$ cat config.mk
export PLATFORM = ihp-sg13g2
export DESIGN_NAME = reg_bank_snap_flat
export DESIGN_NICKNAME = d
export VERILOG_FILES = /design/src/rtl/reg_bank_pkg.sv /design/src/rtl/reg_bank_snap_if.sv /design/src/rtl/reg_bank_chan.sv /design/src/rtl/reg_bank_snap.sv /design/src/flat_wrapper.sv
export SDC_FILE = /design/constraint.sdc
export NUM_CORES = 1
export LEC_CHECK = 0
export BUFFER_PORTS_ARGS = -buffer_cell sg13g2_buf_2
export CORE_MARGIN = 20
export CORE_UTILIZATION = 58
export DETAILED_ROUTE_END_ITERATION = 7
export PLACE_DENSITY = 0.79
export SLEW_MARGIN = 15
export SYNTH_ARGS = -nofsm -noshare
export SYNTH_HDL_FRONTEND = slang
export SYNTH_SLANG_ARGS = --single-unit
$ cat constraint.sdc
create_clock -name clk -period 3 [get_ports clk]
set_input_delay 0.3 -clock clk [delete_from_list [all_inputs] [get_ports clk]]
set_output_delay 0.3 -clock clk [all_outputs]
set_load 0.05 [all_outputs]
$ cat src/rtl/reg_bank_pkg.sv
// Shared constants for the snapshot register bank: register offsets and STAT bit positions.
package reg_bank_pkg;

   localparam logic [3:0] OFF_DATA = 4'h0;
   localparam logic [3:0] OFF_SNAP = 4'h4;
   localparam logic [3:0] OFF_STAT = 4'h8;
   localparam logic [3:0] OFF_WCNT = 4'hC;

   localparam int unsigned SNAP_VALID = 0;
   localparam int unsigned OVERRUN    = 1;
   localparam int unsigned DIRTY      = 2;
   localparam int unsigned STAT_W     = 3;

endpackage

$ cat src/rtl/reg_bank_snap_if.sv
// Register-slave port bundle: split write/read request ports, registered responses and irq.
interface reg_bank_snap_if #(
   parameter int unsigned ADDR_W = 10,
   parameter int unsigned DATA_W = 32
);
   logic                  wr_en;
   logic [ADDR_W-1:0]     waddr;
   logic [DATA_W-1:0]     wdata;
   logic [DATA_W/8-1:0]   wstrb;
   logic                  werr;
   logic                  rd_en;
   logic [ADDR_W-1:0]     raddr;
   logic [DATA_W-1:0]     rdata;
   logic                  rvalid;
   logic                  rerr;
   logic                  irq;

   modport master (
      output wr_en, waddr, wdata, wstrb, rd_en, raddr,
      input  werr, rdata, rvalid, rerr, irq
   );

   modport slave (
      input  wr_en, waddr, wdata, wstrb, rd_en, raddr,
      output werr, rdata, rvalid, rerr, irq
   );
endinterface

$ cat src/rtl/reg_bank_chan.sv
// One channel: byte-writable DATA, SNAP capture, sticky STAT/dirty and, with
// REG_BANK_WCNT_EN defined, a saturating 16-bit DATA-write counter.
module reg_bank_chan
   import reg_bank_pkg::*;
#(
   parameter int unsigned         DATA_W   = 32,
   parameter logic [DATA_W-1:0]   DATA_RST = '0
) (
   input  logic                clk,
   input  logic                rst,
   input  logic                wr_data,
   input  logic                wr_snap,
   input  logic                wr_stat,
   input  logic [DATA_W-1:0]   wdata,
   input  logic [DATA_W/8-1:0] wstrb,
   output logic [DATA_W-1:0]   data,
   output logic [DATA_W-1:0]   snap,
   output logic [STAT_W-1:0]   stat
`ifdef REG_BANK_WCNT_EN
   ,
   input  logic                wr_wcnt,
   output logic [15:0]         wcnt
`endif
);

   logic [DATA_W-1:0] data_q, data_d, snap_q;
   logic              snap_valid_q, overrun_q, dirty_q;

   always_comb begin
      data_d = data_q;
      for (int unsigned b = 0; b < DATA_W / 8; b++) begin
         if (wstrb[b]) data_d[8*b +: 8] = wdata[8*b +: 8];
      end
   end

   // Write strobes are mutually exclusive (one write address per cycle).
   always_ff @(posedge clk) begin
      if (rst) begin
         data_q       <= DATA_RST;
         snap_q       <= DATA_RST;
         snap_valid_q <= 1'b0;
         overrun_q    <= 1'b0;
         dirty_q      <= 1'b0;
      end else begin
         if (wr_data) begin
            data_q  <= data_d;
            dirty_q <= 1'b1;
            if (dirty_q) overrun_q <= 1'b1;
         end
         if (wr_snap) begin
            snap_q       <= data_q;
            snap_valid_q <= 1'b1;
            dirty_q      <= 1'b0;
         end
         if (wr_stat) begin
            if (wdata[SNAP_VALID]) snap_valid_q <= 1'b0;
            if (wdata[OVERRUN])    overrun_q    <= 1'b0;
         end
      end
   end

   assign data = data_q;
   assign snap = snap_q;
   assign stat = {dirty_q, overrun_q, snap_valid_q};

`ifdef REG_BANK_WCNT_EN
   logic [15:0] wcnt_q;

   always_ff @(posedge clk) begin
      if (rst) begin
         wcnt_q <= 16'h0000;
      end else if (wr_wcnt) begin
         wcnt_q <= 16'h0000;
      end else if (wr_data && (wcnt_q != 16'hFFFF)) begin
         wcnt_q <= wcnt_q + 16'h0001;
      end
   end

   assign wcnt = wcnt_q;
`endif

endmodule

$ cat src/rtl/reg_bank_snap.sv
// Multi-channel DATA/SNAP/STAT register bank: address decode, read mux, registered
// read/error response and irq. Optional WCNT registers via REG_BANK_WCNT_EN.
module reg_bank_snap
   import reg_bank_pkg::*;
#(
   parameter int unsigned         NUM_CH   = 4,
   parameter int unsigned         DATA_W   = 32,
   parameter int unsigned         ADDR_W   = 10,
   parameter logic [DATA_W-1:0]   DATA_RST = '0
) (
   input logic            clk,
   input logic            rst,
   reg_bank_snap_if.slave bus
);

   localparam int unsigned CH_W = ADDR_W - 4;

   function automatic logic addr_mapped(logic [ADDR_W-1:0] a);
      logic ok;
      ok = (32'(a[ADDR_W-1:4]) < NUM_CH) && (a[1:0] == 2'b00);
`ifndef REG_BANK_WCNT_EN
      if (a[3:0] == OFF_WCNT) ok = 1'b0;
`endif
      return ok;
   endfunction

   logic [CH_W-1:0]   wch, rch;
   logic [3:0]        woff, roff;
   logic              wmap, rmap;
   logic [NUM_CH-1:0] wr_data_s, wr_snap_s, wr_stat_s, wr_wcnt_s;
   logic [DATA_W-1:0] data_v [NUM_CH];
   logic [DATA_W-1:0] snap_v [NUM_CH];
   logic [STAT_W-1:0] stat_v [NUM_CH];
   logic [15:0]       wcnt_v [NUM_CH];
   logic [DATA_W-1:0] rd_val;
   logic              any_overrun;

   assign wch  = bus.waddr[ADDR_W-1:4];
   assign woff = bus.waddr[3:0];
   assign rch  = bus.raddr[ADDR_W-1:4];
   assign roff = bus.raddr[3:0];
   assign wmap = addr_mapped(bus.waddr);
   assign rmap = addr_mapped(bus.raddr);

   always_comb begin
      wr_data_s = '0;
      wr_snap_s = '0;
      wr_stat_s = '0;
      wr_wcnt_s = '0;
      for (int unsigned i = 0; i < NUM_CH; i++) begin
         if (bus.wr_en && wmap && (32'(wch) == i)) begin
            wr_data_s[i] = (woff == OFF_DATA);
            wr_snap_s[i] = (woff == OFF_SNAP);
            wr_stat_s[i] = (woff == OFF_STAT);
            wr_wcnt_s[i] = (woff == OFF_WCNT);
         end
      end
   end

   for (genvar g = 0; g < NUM_CH; g++) begin : g_chan
      reg_bank_chan #(
         .DATA_W   (DATA_W),
         .DATA_RST (DATA_RST)
      ) u_chan (
         .clk     (clk),
         .rst     (rst),
         .wr_data (wr_data_s[g]),
         .wr_snap (wr_snap_s[g]),
         .wr_stat (wr_stat_s[g]),
         .wdata   (bus.wdata),
         .wstrb   (bus.wstrb),
         .data    (data_v[g]),
         .snap    (snap_v[g]),
         .stat    (stat_v[g])
`ifdef REG_BANK_WCNT_EN
         ,
         .wr_wcnt (wr_wcnt_s[g]),
         .wcnt    (wcnt_v[g])
`endif
      );
`ifndef REG_BANK_WCNT_EN
      assign wcnt_v[g] = 16'h0000;
`endif
   end

   // Reads sample current register state, so a same-cycle write is not yet visible.
   always_comb begin
      rd_val      = '0;
      any_overrun = 1'b0;
      for (int unsigned i = 0; i < NUM_CH; i++) begin
         any_overrun = any_overrun | stat_v[i][OVERRUN];
         if (32'(rch) == i) begin
            case (roff)
               OFF_DATA: rd_val = data_v[i];
               OFF_SNAP: rd_val = snap_v[i];
               OFF_STAT: rd_val = DATA_W'(stat_v[i]);
               OFF_WCNT: rd_val = DATA_W'(wcnt_v[i]);
               default:  rd_val = '0;
            endcase
         end
      end
   end

   always_ff @(posedge clk) begin
      if (rst) begin
         bus.rdata  <= '0;
         bus.rvalid <= 1'b0;
         bus.rerr   <= 1'b0;
         bus.werr   <= 1'b0;
         bus.irq    <= 1'b0;
      end else begin
         bus.rvalid <= bus.rd_en;
         bus.rerr   <= bus.rd_en && !rmap;
         bus.rdata  <= (bus.rd_en && rmap) ? rd_val : '0;
         bus.werr   <= bus.wr_en && !wmap;
         bus.irq    <= any_overrun;
      end
   end

endmodule

$ cat src/flat_wrapper.sv
// flat-port wrapper written by rule: the top's interface ports become plain ports
module reg_bank_snap_flat import reg_bank_pkg::*;
#(
   parameter int unsigned         NUM_CH   = 4,
   parameter int unsigned         DATA_W   = 32,
   parameter int unsigned         ADDR_W   = 10,
   parameter logic [DATA_W-1:0]   DATA_RST = '0
)
  (clk, rst, bus_wr_en, bus_waddr, bus_wdata, bus_wstrb, bus_rd_en, bus_raddr, bus_werr, bus_rdata, bus_rvalid, bus_rerr, bus_irq);
  reg_bank_snap_if #(.ADDR_W(ADDR_W), .DATA_W(DATA_W)) bus_i ();
  input logic clk;
  input logic rst;
  input wire logic [$bits(bus_i.wr_en)-1:0] bus_wr_en;
  input wire logic [$bits(bus_i.waddr)-1:0] bus_waddr;
  input wire logic [$bits(bus_i.wdata)-1:0] bus_wdata;
  input wire logic [$bits(bus_i.wstrb)-1:0] bus_wstrb;
  input wire logic [$bits(bus_i.rd_en)-1:0] bus_rd_en;
  input wire logic [$bits(bus_i.raddr)-1:0] bus_raddr;
  output wire logic [$bits(bus_i.werr)-1:0] bus_werr;
  output wire logic [$bits(bus_i.rdata)-1:0] bus_rdata;
  output wire logic [$bits(bus_i.rvalid)-1:0] bus_rvalid;
  output wire logic [$bits(bus_i.rerr)-1:0] bus_rerr;
  output wire logic [$bits(bus_i.irq)-1:0] bus_irq;
  assign bus_i.wr_en = bus_wr_en;
  assign bus_i.waddr = bus_waddr;
  assign bus_i.wdata = bus_wdata;
  assign bus_i.wstrb = bus_wstrb;
  assign bus_i.rd_en = bus_rd_en;
  assign bus_i.raddr = bus_raddr;
  assign bus_werr = bus_i.werr;
  assign bus_rdata = bus_i.rdata;
  assign bus_rvalid = bus_i.rvalid;
  assign bus_rerr = bus_i.rerr;
  assign bus_irq = bus_i.irq;
  reg_bank_snap #(.NUM_CH(NUM_CH), .DATA_W(DATA_W), .ADDR_W(ADDR_W), .DATA_RST(DATA_RST)) u_core (.clk(clk), .rst(rst), .bus(bus_i));
endmodule
# ---- After elaboration in Yosys (flattened, before gate mapping)
# Index checks and enable logic that the tools add are counted.
# Widths: inputs -> output; s select.
dict set report totals {
  reg_bits 304
  input_bits 60
  out_inout_bits 36
  wordCells 144
}
dict set report op_classes {
  n_lt_le_gt_ge 2
  eq_ne 12
  mux 50
  bitwise_logic 4
  reduce_logical 39
}
# op n
set ops {}
lappend ops {{$pmux 32 s3} 4}
lappend ops {{$mux 32} 4}
lappend ops {{$mux 1} 42}
lappend ops {{$reduce_and 2->1} 16}
lappend ops {{$eq 6x2->1 const B} 4}
lappend ops {{$eq 4x4->1 const B} 4}
lappend ops {{$eq 6x1->1 const B} 2}
lappend ops {{$logic_not 6->1} 2}
lappend ops {{$lt 6x3->1 const B} 2}
lappend ops {{$logic_and 1x1->1} 10}
lappend ops {{$reduce_or 2->1} 5}
lappend ops {{$eq 4x3->1 const B} 2}
lappend ops {{$logic_not 4->1} 2}
lappend ops {{$logic_not 2->1} 2}
lappend ops {{$or 1x1->1} 3}
lappend ops {{$logic_not 1->1} 2}
lappend ops {{$not 1->1} 1}

# ---- Longest topological paths before layout
# Gate-level depths: netlist (run 1).
dict set report depth {
  word_depth 9
  depth_mapped 10
  mapped_depth_nobuf 5
}

# ---- Cells and area by module
# From an unflattened synthesis (run 1), not the netlist that was laid out.
dict set report unflattened {
  cells_unflattened 1664
  area_unflattened_um2 30677.7
}
# mod n_inst cells_per_inst area_each_um2 seq_area_each_um2
set modules_own_cells {}
lappend modules_own_cells {reg_bank_chan 4 297 5980.3 3282.2}
lappend modules_own_cells {reg_bank_snap 1 476 6756.6 1763.6}

# ---- Worst setup path after synthesis (run 1)
# OpenSTA, ideal clock, no wires.
dict set report synth_timing {
  kind {input port to flip-flop}
  startpoint {in bus_waddr[7]}
  endpoint {reg u_core.g_chan[1].u_chan.snap_q[12]}
  setup_ps 126
  arrival_ps 1215
  required_time_ps 2874
  path_slack_ps 1659
  path_stages 9
  path_buffers 4
  cell_sequence {nor4_2 -> nand3b_1 -> buf_4 -> buf_16 -> nor2_1 -> buf_8 -> buf_8 -> nand2_1 -> a21oi_1}
}
dict set report synth_via {
  elab_chain_cells 6
  elab_cells_between_ends 7
  cone_classes {1 x order compare; 1 x eq/ne; 2 x mux; 3 x reduce/logical}
}
# item line
set synth_lines {}
lappend synth_lines {{from (decl)} flat_wrapper.sv:14} ;# input wire logic [$bits(bus_i.waddr)-1:0] bus_waddr;
lappend synth_lines {{$lt 6x3->1} reg_bank_snap.sv:20} ;# ok = (32'(a[ADDR_W-1:4]) < NUM_CH) && (a[1:0] == 2'b00);
lappend synth_lines {{$logic_and 1x1->1} reg_bank_snap.sv:20}
lappend synth_lines {{$mux 1} reg_bank_snap.sv:22} ;# if (a[3:0] == OFF_WCNT) ok = 1'b0;
lappend synth_lines {{$logic_and 1x1->1} reg_bank_snap.sv:51} ;# if (bus.wr_en && wmap && (32'(wch) == i)) begin
lappend synth_lines {{$logic_and 1x1->1 (*)} reg_bank_snap.sv:51}
lappend synth_lines {{$mux 1 (*)} reg_bank_snap.sv:51}
lappend synth_lines {{to (signal assigned)} reg_bank_chan.sv:51} ;# snap_q <= data_q;
lappend synth_lines {{to (decl)} reg_bank_chan.sv:26} ;# logic [DATA_W-1:0] data_q, data_d, snap_q;
# Mark *: on every way between the ends. The rest lies on a longest branch, timed or not.
# A chain may end at the register's enable or synchronous reset.

# ---- Worst setup path in the final report (run 1)
dict set report layout_timing {
  startpoint {in bus_wr_en}
  endpoint {reg u_core.g_chan[1].u_chan.snap_q[28]}
}
dict set report layout_via {
  elab_chain_cells 3
}
# item line
set layout_lines {}
lappend layout_lines {{from (decl)} flat_wrapper.sv:13} ;# input wire logic [$bits(bus_i.wr_en)-1:0] bus_wr_en;
lappend layout_lines {{$logic_and 1x1->1 (2 in a row)} reg_bank_snap.sv:51}
lappend layout_lines {{$mux 1} reg_bank_snap.sv:51}
# No other way between the ends.

==> key figures, run 1 <==
Status
  – Status: complete, no violations

STA
  – Rel. slew slack: 0.790
  – Final setup TNS: 0 ps
  – Achievable frequency: between 500 and 600 MHz
  – Worst-Margin Slew: 525 ps
  – Max-fanout violation count: 0
  – Final Cycle Share: 0.618
  – Final Slew Violations: 0
  – Hold Vio Cnt, Final: 0
  – Final Setup Violations: 0
  – RSZ-0062 raised after global routing: false
  – Worst Skew: about 11 ps
  – Fin crit period: 1850 ps

Power and ir drop
  – Pwr/cell area: roughly 280 nW/µm²
  – Combinational power share: 0.028
  – Total Power: 0.00908 W
  – P_leak: roughly 1100 nW
  – Clock power share: 0.367
  – Part of the power in registers: 0.605
  – P_sw: between 0.001 and 0.0015 W
  – Sw Ratio: 0.151
  – Int Pwr: about 0.0077 W
  – Peak supply drop: 0.0206 V

Clock network
  – Setup Buffers After CTS: 0
  – Clk Latency, worst-skew pair: 310 ps
  – Max clock buf depth: 3
  – # resized after CTS: 0
  – CTS tree: built
  – Clock sinks: 304
  – Root buffer cell: buf_8
  – Clock transition at path regs: 30 ps
  – # hold bufs at CTS: 0
  – H-tree Lvls: 3
  – Total CTS buffers: 47

Cells and area
  – FILL cells: roughly 2.2k
  – Layout cell share with drive strength beyond 1: 0.135
  – Synth-to-Final Area Change: 16.7%
  – Final std cells w/o fill: ~2.1k
  – Most common cell after layout, fill and taps aside: nand2_1
  – # nets final: 2206
  – ANT cells: 0
  – Most frequent cells in the layout: nand2_1, dfrbpq_1, tiehi, a21oi_1, buf_1
  – Final Instance Area: between 30000 and 40000 µm²

Worst setup path
  – Flop2flop setup slack: between 1500 and 2000 ps
  – Crit path capture type: flop
  – Critical Setup Path Class: input port to flop
  – Worst Path Arrival: between 2000 and 2500 ps
  – Worst endpoint required time: 3170 ps
  – Worst setup SP type: input port
  – Crit Path Max Fanout: 8

Global route
  – Number of global-route vias before repair: 13.4k
  – First-pass GRT wire length: about 99000 µm
  – Total Routing Usage GR: 0.126
  – Antenna violations before repair: 0
  – Largest net degree at the start of global routing: 9
  – GRT overflow: 0

Routing
  – Drt total wl: ~66000 µm
  – Final antenna-violating net count: 0
  – Routed wire per std cell: 30.6 µm
  – First-pass DRT Iterations: 5
  – Via count: 13.5k
  – DRC: 0
  – Starting DRT DRC Count: 882
  – Metal3 WL: 30300 µm
  – WL Metal2: 31300 µm
  – Via/cell ratio: 6.28
  – Metal4 WL post-DR: 4050 µm

Placed design
  – Placed Instances: 2097
  – Final HPWL from detailed placement: 51600 µm
  – RD Place Congestion: 0.522
  – Post-DP Area: 30800 µm²
  – Number of port buffers: 95

Hold path
  – HP Class: input port to flop

Die
  – Core ar.: 47400 µm²
  – Initial Utilization: 0.595
  – # Taps: 0
  – I/O Pins: 96
  – Die area: approximately 68000 µm²
  – Row count: 57
  – Die Wd: 260 µm
  – Die Height: 260 µm

Synthesis
  – Mapped Avg Cell Area: between 15 and 20 µm²
  – Simple-gate share of the synthesized area: 0.183
  – Ys Warns: 1
  – Mapped Cells: ~1.7k
  – Xor and xnor area share after synthesis: 0
  – Mux contribution to synthesized area: 0.0335
  – Primary FF master, synth: dfrbpq_1
  – Area fraction in compound gates after synthesis: 0.194
  – Post-synthesis cell area: 28200 µm²
  – Combinational family with the most area after synthesis: compound AO/OA/AOI/OAI gates
  – Synth cell types: 33
  – Sequential area share after synthesis: 0.529
  – FF+latch count, synth: 304

Run
  – Max-Cap Viols: 0
==> layout make-up <==
cell class              instances  area (µm²)  area share
tie cells                     304        2210      0.0671
repair buffers                273        2160      0.0656
inverters                       5        27.2    0.000828
clock buffers                  49        2030      0.0617
multi-input cells            1211       11600       0.352
flip-flops and latches        304       14900       0.453
==> Yosys cell counts, types with 25 or more instances <==
library cell  number  area share
a221oi_1          25       0.013
nand2_1          339       0.087
nor2_1            44       0.011
buf_1             67       0.017
o21ai_1          147       0.047
a21oi_2           56       0.029
and2_1            34       0.011
a21oi_1          268       0.086
mux2_1            52       0.034
buf_2             52       0.017
dfrbpq_1         304        0.53
a22oi_1           44       0.017
nand2_2           60       0.023
==> power groups by stage <==
stage	Combinational, W	Sequential (W)	Clock (W)
final	0.000253	0.00549	0.00333
after global routing	0.000277	0.00549	0.00346
after CTS	0.000240	0.00549	0.00332
after detailed placement	0.000240	0.00554	0
after global placement	0.000238	0.00554	0
after floorplan	0.000141	0.00554	0
==> logic make-up after synthesis <==
| kind of cell | after synthesis |
|---|---|
| AO/OA/AOI/OAI | 543 |
| buffers and inverters | 151 |
| flip-flops | 304 |
| multiplexers | 52 |
| other | 1 |
| AND/OR/NAND/NOR | 616 |
==> state kept, by name (all words and copies together) (netlist names) <==
register and count:
u_core.g_chan.u_chan.snap_valid_q 4, u_core.bus.rerr 1, u_core.g_chan.u_chan.data 128, u_core.bus.werr 1, u_core.bus.rdata 32, u_core.g_chan.u_chan.overrun_q 4, u_core.g_chan.u_chan.dirty_q 4, u_core.g_chan.u_chan.snap 128
u_core.bus.irq 1, u_core.bus.rvalid 1
==> worst max-delay path, stage by stage <==
cell and delay [ps]:
buf_2 80, nor2b_2 200, nand2_1 380, nor2_1 400, buf_1 290, buf_1 220
nand2_1 90, a21oi_1 80
==> per-layer routing <==
metal / up-vias / GRT usage / share of wire
Metal2: 6246 / 0.297 / 0.48
Metal3: 563 / 0.206 / 0.46
Metal1: 6659 / - / -
Metal4: 14 / 0.00959 / 0.062
Metal5: - / 0 / 0.0012
==> per-stage QoR <==
step           hold WS (ps)  setup slack [ps]   util
2_1_floorplan           276              1660      -
3_3_place_gp            284               896  0.651
5_1_grt                 145              1040  0.694
6_report                172              1150  0.694
4_1_cts                 144              1210  0.694
3_5_place_dp            290               871  0.651
==> worst paths after layout <==
path	cells past startpoint	end	startpoint
max reg2reg	5	u_core.bus.rdata[4]	u_core.g_chan[2].u_chan.data[4]
min	3	u_core.bus.werr	bus_wr_en
max	8	u_core.g_chan[1].u_chan.snap[28]	bus_wr_en
min reg2reg	2	u_core.g_chan[1].u_chan.snap[30]	u_core.g_chan[1].u_chan.snap[30]
Note: power is estimated with default switching activity, not from simulation.
==> run 2: changes to the inputs <==
--- a/config.mk
+++ b/config.mk
@@ -7,7 +7,7 @@
 export LEC_CHECK = 0
 export BUFFER_PORTS_ARGS = -buffer_cell sg13g2_buf_2
 export CORE_MARGIN = 20
-export CORE_UTILIZATION = 58
+export CORE_UTILIZATION = 55
 export DETAILED_ROUTE_END_ITERATION = 7
 export PLACE_DENSITY = 0.79
 export SLEW_MARGIN = 15
==> constraint.sdc (replaced) <==
create_clock -name clk -period 1.6 [get_ports clk]
set_input_delay 0.16 -clock clk [delete_from_list [all_inputs] [get_ports clk]]
set_output_delay 0.16 -clock clk [all_outputs]
set_load 0.05 [all_outputs]
==> run 2 against run 1 <==
Net effect: die area up 4.6%; non-clock buffer count up 56; combinational power up 110%; via count up 2.2%; clock power up 87%; flip-flop and latch count unchanged; first-iteration DRC count up 34%; clock-buffer cell count unchanged; global-route usage down 0.23 points; cell count up 2.6%; largest cell class unchanged.
==> key figures, run 2 (synthesized netlist as in run 1, its figures left out) <==
Status
  – Status: complete, no violations (unchanged)

Worst setup path
  – Worst setup SP type: input port (unchanged)
  – Worst endpoint required time: 1770 ps (was 3170 ps)
  – Critical Setup Path Class: input port to flop (unchanged)
  – Crit Path Max Fanout: 8 (unchanged)
  – Worst Path Arrival: 1410 ps (was 2030 ps)
  – CP peak stage delay: 180 ps (was 400 ps)
  – Crit path capture type: flop (unchanged)
  – CP max-delay cell: nor2b_2 (was nor2_1)
  – Crit-path cells: buf_2, nor2b_2, buf_1, nand3b_1, buf_4, buf_2, buf_1, o21ai_1, a21oi_1 (was buf_2, nor2b_2, nand2_1, nor2_1, buf_1, buf_1, nand2_1, a21oi_1)

Global route
  – Largest net degree at the start of global routing: 9 (unchanged)
  – Antenna violations before repair: 0 (unchanged)
  – Number of global-route vias before repair: 13.6k (was 13.4k)
  – GRT overflow: 0 (unchanged)
  – Total Routing Usage GR: 0.123 (was 0.126)
  – First-pass GRT wire length: 101000 µm (was 99000 µm)

Cells and area
  – Layout cell share with drive strength beyond 1: 0.166 (was 0.135)
  – Reg area: 14900 µm² (unchanged)
  – Most common cell after layout, fill and taps aside: nand2_1 (unchanged)
  – # nets final: 2262 (was 2206)
  – Final std cells w/o fill: 2202 (was 2146)
  – FILL cells: 2412 (was 2231)
  – Most frequent cells in the layout: nand2_1, dfrbpq_1, tiehi, a21oi_1, buf_1 (unchanged)
  – Synth-to-Final Area Change: 20.1% (was 16.7%)
  – ANT cells: 0 (unchanged)
  – Multi-input logic area: 11600 µm² (unchanged)

Routing
  – DRC: 0 (unchanged)
  – Routed wire per std cell: 30.2 µm (was 30.6 µm)
  – Drt total wl: 66500 µm (was 65700 µm)
  – Via/cell ratio: 6.26 (was 6.28)
  – First-pass DRT Iterations: 5 (unchanged)
  – Metal4 WL post-DR: 4060 µm (was 4050 µm)
  – Via count: 13.8k (was 13.5k)
  – Metal3 WL: 30300 µm (about the same)
  – Starting DRT DRC Count: 1186 (was 882)
  – Final antenna-violating net count: 0 (unchanged)
  – WL Metal2: 31900 µm (was 31300 µm)

Power and ir drop
  – Sw Ratio: 0.151 (about the same)
  – Part of the power in registers: 0.604 (was 0.605)
  – Total Power: 0.0170 W (was 0.00908 W)
  – P_leak: 1230 nW (was 1070 nW)
  – Int Pwr: 0.0145 W (was 0.00770 W)
  – Clock power share: 0.365 (was 0.367)
  – Peak supply drop: 0.0160 V (was 0.0206 V)
  – P_sw: 0.00257 W (was 0.00138 W)
  – Pwr/cell area: 504 nW/µm² (was 276 nW/µm²)
  – Combinational power share: 0.031 (was 0.028)

STA
  – Max-fanout violation count: 0 (unchanged)
  – Worst-Margin Slew: 337 ps (was 525 ps)
  – Final Cycle Share: 0.770
  – RSZ-0062 raised after global routing: false (unchanged)
  – Achievable frequency: 811 MHz
  – Worst Skew: 8.48 ps (was 11.1 ps)
  – Fin crit period: 1230 ps
  – Final Slew Violations: 0 (unchanged)
  – Worst setup margin: 367 ps (was 1150 ps)
  – Final Setup Violations: 0 (unchanged)
  – Final setup TNS: 0 ps (unchanged)
  – Hold Vio Cnt, Final: 0 (unchanged)
  – Rel. slew slack: 0.865 (was 0.790)

Die
  – Initial Utilization: 0.559 (was 0.595)
  – Die Height: 266 µm (was 260 µm)
  – Core ar.: 50400 µm² (was 47400 µm²)
  – # Taps: 0 (unchanged)
  – Die area: 70900 µm² (was 67800 µm²)
  – I/O Pins: 96 (unchanged)
  – Die Wd: 266 µm (was 260 µm)
  – Row count: 59 (was 57)

Clock network
  – Clock transition at path regs: 30 ps (about the same)
  – # resized after CTS: 0 (unchanged)
  – H-tree Lvls: 3 (unchanged)
  – Clk Latency, worst-skew pair: 310 ps (about the same)
  – # hold bufs at CTS: 0 (unchanged)
  – Clock sinks: 304 (unchanged)
  – Root buffer cell: buf_8 (unchanged)
  – CTS tree: built (unchanged)
  – Setup Buffers After CTS: 0 (unchanged)
  – Max clock buf depth: 3 (unchanged)
  – Total CTS buffers: 47 (unchanged)

Placed design
  – Final HPWL from detailed placement: 52500 µm (was 51600 µm)
  – RD Place Congestion: 0.570 (was 0.522)
  – Placed Instances: 2153 (was 2097)
  – Number of port buffers: 95 (unchanged)
  – Setup WS pre-CTS: 73.5 ps (was 871 ps)

Hold path
  – HP Class: input port to flop (unchanged)

Run
  – Max-Cap Viols: 0 (unchanged)
-- run 2: area by class of cell --
cell class              instances  share of cell area
flip-flops and latches        304               0.440
multi-input cells            1211               0.342
repair buffers                329              0.0917
tie cells                     304              0.0652
clock buffers                  49              0.0599
inverters                       5            0.000805
-- run 2: metal layers --
layer | GRT usage | vias up | part of all wire
Metal5 | 0.00118 | - | 0.0044
Metal4 | 0.00447 | 25 | 0.061
Metal3 | 0.201 | 645 | 0.46
Metal2 | 0.297 | 6342 | 0.48
Metal1 | - | 6765 | -
-- run 2: critical path: cells and delay by family --
family          cells  cell delay [ps]
compound gates      2              250
buf+inv             5              670
simple gates        2              330
-- run 2: path summary, 6_finish.rpt --
| kind | start | endpoint | slack (ps) | cells past startpoint |
|---|---|---|---|---|
| max reg2reg | u_core.g_chan[3].u_chan.data[10] | u_core.bus.rdata[10] | 620 | 5 |
| min reg2reg | u_core.g_chan[0].u_chan.snap[20] | u_core.g_chan[0].u_chan.snap[20] | 300 | 2 |
| max | bus_wr_en | u_core.g_chan[0].u_chan.data[29] | 370 | 9 |
| min | bus_wr_en | u_core.bus.werr | 30 | 3 |
-- run 2: power groups by stage --
| stage | Clock [W] | Combinational, W | Sequential, W |
|---|---|---|---|
| floorplan | 0 | 0.000264 | 0.0104 |
| global placement | 0 | 0.000487 | 0.0104 |
| detailed placement | 0 | 0.000493 | 0.0104 |
| CTS | 0.00623 | 0.000495 | 0.0103 |
| global route | 0.00647 | 0.000565 | 0.0103 |
| finish | 0.00623 | 0.000520 | 0.0103 |
-- run 2: per-stage QoR --
stage	hold slack [ps]	instance area, µm²	util
after global placement	284	31800	0.631
after detailed placement	291	31800	0.631
after CTS	8.54	33800	0.671
after global routing	20.4	33800	0.671
final	32.6	33800	0.671
after floorplan	248	30400	-
==> run 3: changes to the inputs <==
--- a/config.mk
+++ b/config.mk
@@ -7,7 +7,7 @@
 export LEC_CHECK = 0
 export BUFFER_PORTS_ARGS = -buffer_cell sg13g2_buf_2
 export CORE_MARGIN = 20
-export CORE_UTILIZATION = 55
+export CORE_UTILIZATION = 58
 export DETAILED_ROUTE_END_ITERATION = 7
 export PLACE_DENSITY = 0.79
 export SLEW_MARGIN = 15
==> constraint.sdc (replaced) <==
create_clock -name clk -period 1.3 [get_ports clk]
set_input_delay 0.13 -clock clk [delete_from_list [all_inputs] [get_ports clk]]
set_output_delay 0.13 -clock clk [all_outputs]
set_load 0.05 [all_outputs]
==> run 3 against run 2 <==
Net effect: non-clock buffer count grew 42; cell area grew 3.0%; die area shrank 4.4%; total power grew 23%; register-to-register slack lost 340 ps; core utilization grew 6.5 points; clock-buffer cell count is the same; worst setup slack lost 200 ps; sequential power grew 23%; critical endpoint is now u_core.bus.rdata[31]; largest cell class unchanged; largest power group unchanged.
==> key figures, run 3 (synthesized netlist as in run 1, its figures left out) <==
Worst setup path
  – Crit-path cells: buf_2, buf_8, nor2b_1, nand3_1, buf_1, o21ai_1, a221oi_1, a21oi_1 (was buf_2, nor2b_2, buf_1, nand3b_1, buf_4, buf_2, buf_1, o21ai_1, a21oi_1)
  – Worst Path Arrival: 1300 ps (was 1410 ps)
  – RR Startpoint: u_core.g_chan[3].u_chan.data[0] (was u_core.g_chan[3].u_chan.data[10])
  – Crit path buffers/inverters: 3 (was 5)
  – Worst setup SP type: input port (unchanged)
  – Worst r2r dst: u_core.bus.rdata[0] (was u_core.bus.rdata[10])
  – Crit-path leading delay family: compound AO/OA/AOI/OAI gates (was buffers and inverters)
  – CP max-delay cell: o21ai_1 (was nor2b_2)
  – Crit Path Max Fanout: 8 (unchanged)
  – Reg2Reg Depth: 5 (unchanged)
  – CP peak stage delay: 260 ps (was 180 ps)
  – Flop2flop setup slack: 280 ps (was 620 ps)
  – Worst endpoint required time: 1470 ps (was 1770 ps)
  – Crit path capture type: flop (unchanged)
  – Critical Setup Path Class: input port to flop (unchanged)

Hold path
  – HP Class: input port to flop (unchanged)
  – Worst hold start: bus_wdata[19] (was bus_wr_en)
  – Worst Hold End: u_core.g_chan[3].u_chan.data[19] (was u_core.bus.werr)
  – Worst Hold Path Cells: 3 (unchanged)

Die
  – Core ar.: 47400 µm² (was 50400 µm²)
  – Initial Utilization: 0.595 (was 0.559)
  – Die Wd: 260 µm (was 266 µm)
  – Die Height: 260 µm (was 266 µm)
  – # Taps: 0 (unchanged)
  – Die area: 67800 µm² (was 70900 µm²)
  – Row count: 57 (was 59)
  – I/O Pins: 96 (unchanged)

Placed design
  – Setup WS pre-CTS: -115 ps (was 73.5 ps)
  – Number of port buffers: 95 (unchanged)
  – RD Place Congestion: 0.527 (was 0.570)
  – Final HPWL from detailed placement: 53900 µm (was 52500 µm)
  – Placed Instances: 2191 (was 2153)

Routing
  – Via/cell ratio: 6.20 (was 6.26)
  – Metal4 WL post-DR: 4060 µm (about the same)
  – Max layer used: Metal5 (unchanged)
  – Routed wire per std cell: 30.2 µm (about the same)
  – Starting DRT DRC Count: 970 (was 1186)
  – Final antenna-violating net count: 0 (unchanged)
  – First-pass DRT Iterations: 5 (unchanged)
  – DRC: 0 (unchanged)
  – Metal3 WL: 30900 µm (was 30300 µm)
  – Via count: 13.9k (was 13.8k)
  – WL Metal2: 32800 µm (was 31900 µm)
  – Drt total wl: 67900 µm (was 66500 µm)

STA
  – Final Setup Violations: 0 (unchanged)
  – Final Cycle Share: 0.874
  – Worst Skew: 14.5 ps (was 8.48 ps)
  – Fin crit period: 1140 ps
  – Worst-Margin Slew: 323 ps (was 337 ps)
  – Worst setup margin: 164 ps (was 367 ps)
  – Achievable frequency: 880 MHz
  – Rel. slew slack: 0.871 (was 0.865)
  – Max-fanout violation count: 0 (unchanged)
  – RSZ-0062 raised after global routing: false (unchanged)
  – Final Slew Violations: 0 (unchanged)
  – Hold Vio Cnt, Final: 0 (unchanged)

Global route
  – Antenna violations before repair: 0 (unchanged)
  – GRT overflow: 0 (unchanged)
  – Number of global-route vias before repair: 14.0k (was 13.6k)
  – Total Routing Usage GR: 0.130 (was 0.123)
  – First-pass GRT wire length: 103000 µm (was 101000 µm)
  – Largest net degree at the start of global routing: 9 (unchanged)

Clock network
  – Total CTS buffers: 47 (unchanged)
  – H-tree Lvls: 3 (unchanged)
  – Root buffer cell: buf_8 (unchanged)
  – Clock transition at path regs: 30 ps (about the same)
  – Clk Latency, worst-skew pair: 320 ps (was 310 ps)
  – CTS tree: built (unchanged)
  – Setup Buffers After CTS: 0 (unchanged)
  – Max clock buf depth: 3 (unchanged)
  – # resized after CTS: 0 (unchanged)
  – Clock sinks: 304 (unchanged)

Power and ir drop
  – P_leak: 1000 nW (was 1230 nW)
  – Peak supply drop: 0.0176 V (was 0.0160 V)
  – Pwr/cell area: 604 nW/µm² (was 504 nW/µm²)
  – Total Power: 0.0210 W (was 0.0170 W)

Cells and area
  – Most frequent cells in the layout: nand2_1, dfrbpq_1, tiehi, a21oi_1, o21ai_1 (was nand2_1, dfrbpq_1, tiehi, a21oi_1, buf_1)
  – Synth-to-Final Area Change: 23.7% (was 20.1%)
  – # nets final: 2304 (was 2262)
  – Layout cell share with drive strength beyond 1: 0.187 (was 0.166)
  – Most common cell after layout, fill and taps aside: nand2_1 (unchanged)
  – ANT cells: 0 (unchanged)
  – Final std cells w/o fill: 2244 (was 2202)
  – FILL cells: 2116 (was 2412)

Status
  – Status: complete, no violations (unchanged)

Run
  – Max-Cap Viols: 0 (unchanged)
run 3: changes by cell type in the layout (fill, tap and decap cells not counted):
cell	before	now
buf_8	27	47
buf_1	155	139
buf_4	25	40
buf_2	131	144
buf_16	40	46
dlygate4sd3_1	0	4
run 3: repair_timing:
item / CTS / global route
hold buffers: 2 / 2
hold endpoints to repair: 2 / 2
setup endpoints to repair: 0 / 0
run 3: worst register-to-register path, stage delays in order (launching register included):
cell      delay, ps
dfrbpq_1        190
mux2_1          130
a22oi_1          90
a21oi_1         150
nand4_1         160
a21oi_1         140
run 3: per-stage QoR:
stage                     hold WS (ps)  instance area [µm²]  utilization  TNS [ps]
after floorplan                    218                30400            -         0
after global placement             282                32800        0.691      -439
after CTS                         4.69                34800        0.735         0
after detailed placement           287                32800        0.691     -2290
final                             30.0                34800        0.736         0
after global routing              1.91                34800        0.736         0
run 3: final cells by class:
| class | count | area (µm²) | area share |
|---|---|---|---|
| Timing Repair Buffer | 371 | 4130 | 0.119 |
| Inverter | 5 | 27.2 | 0.000781 |
| Sequential cell | 304 | 14900 | 0.427 |
| Tie cell | 304 | 2210 | 0.0633 |
| Clock buffer | 49 | 2030 | 0.0582 |
| Multi-Input combinational cell | 1211 | 11600 | 0.332 |
run 3: how the worst max path moves through the flow:
stage,startpoint,end,cells past startpoint
2_1_floorplan,bus_waddr[7],u_core.g_chan[1].u_chan.snap[12],9
3_3_place_gp,bus_raddr[5],u_core.bus.rdata[26],6
3_5_place_dp,bus_raddr[5],u_core.bus.rdata[31],8
4_1_cts,bus_raddr[5],u_core.bus.rdata[31],8
5_1_grt,bus_raddr[6],u_core.bus.rdata[17],8
6_report,bus_raddr[5],u_core.bus.rdata[31],8
run 3: power by group:
part | internal, W | total, W | switching, W
clock network | 0.00496 | 0.00770 | 0.00273
logic | 0.000198 | 0.000661 | 0.000462
registers | 0.0127 | 0.0127 | 0.00000123
run 3: layer usage:
metal / track usage / up-vias
Metal3: 0.214 / 593
Metal1: - / 6861
Metal4: 0.00394 / 10
Metal2: 0.313 / 6452
Metal5: 0 / -
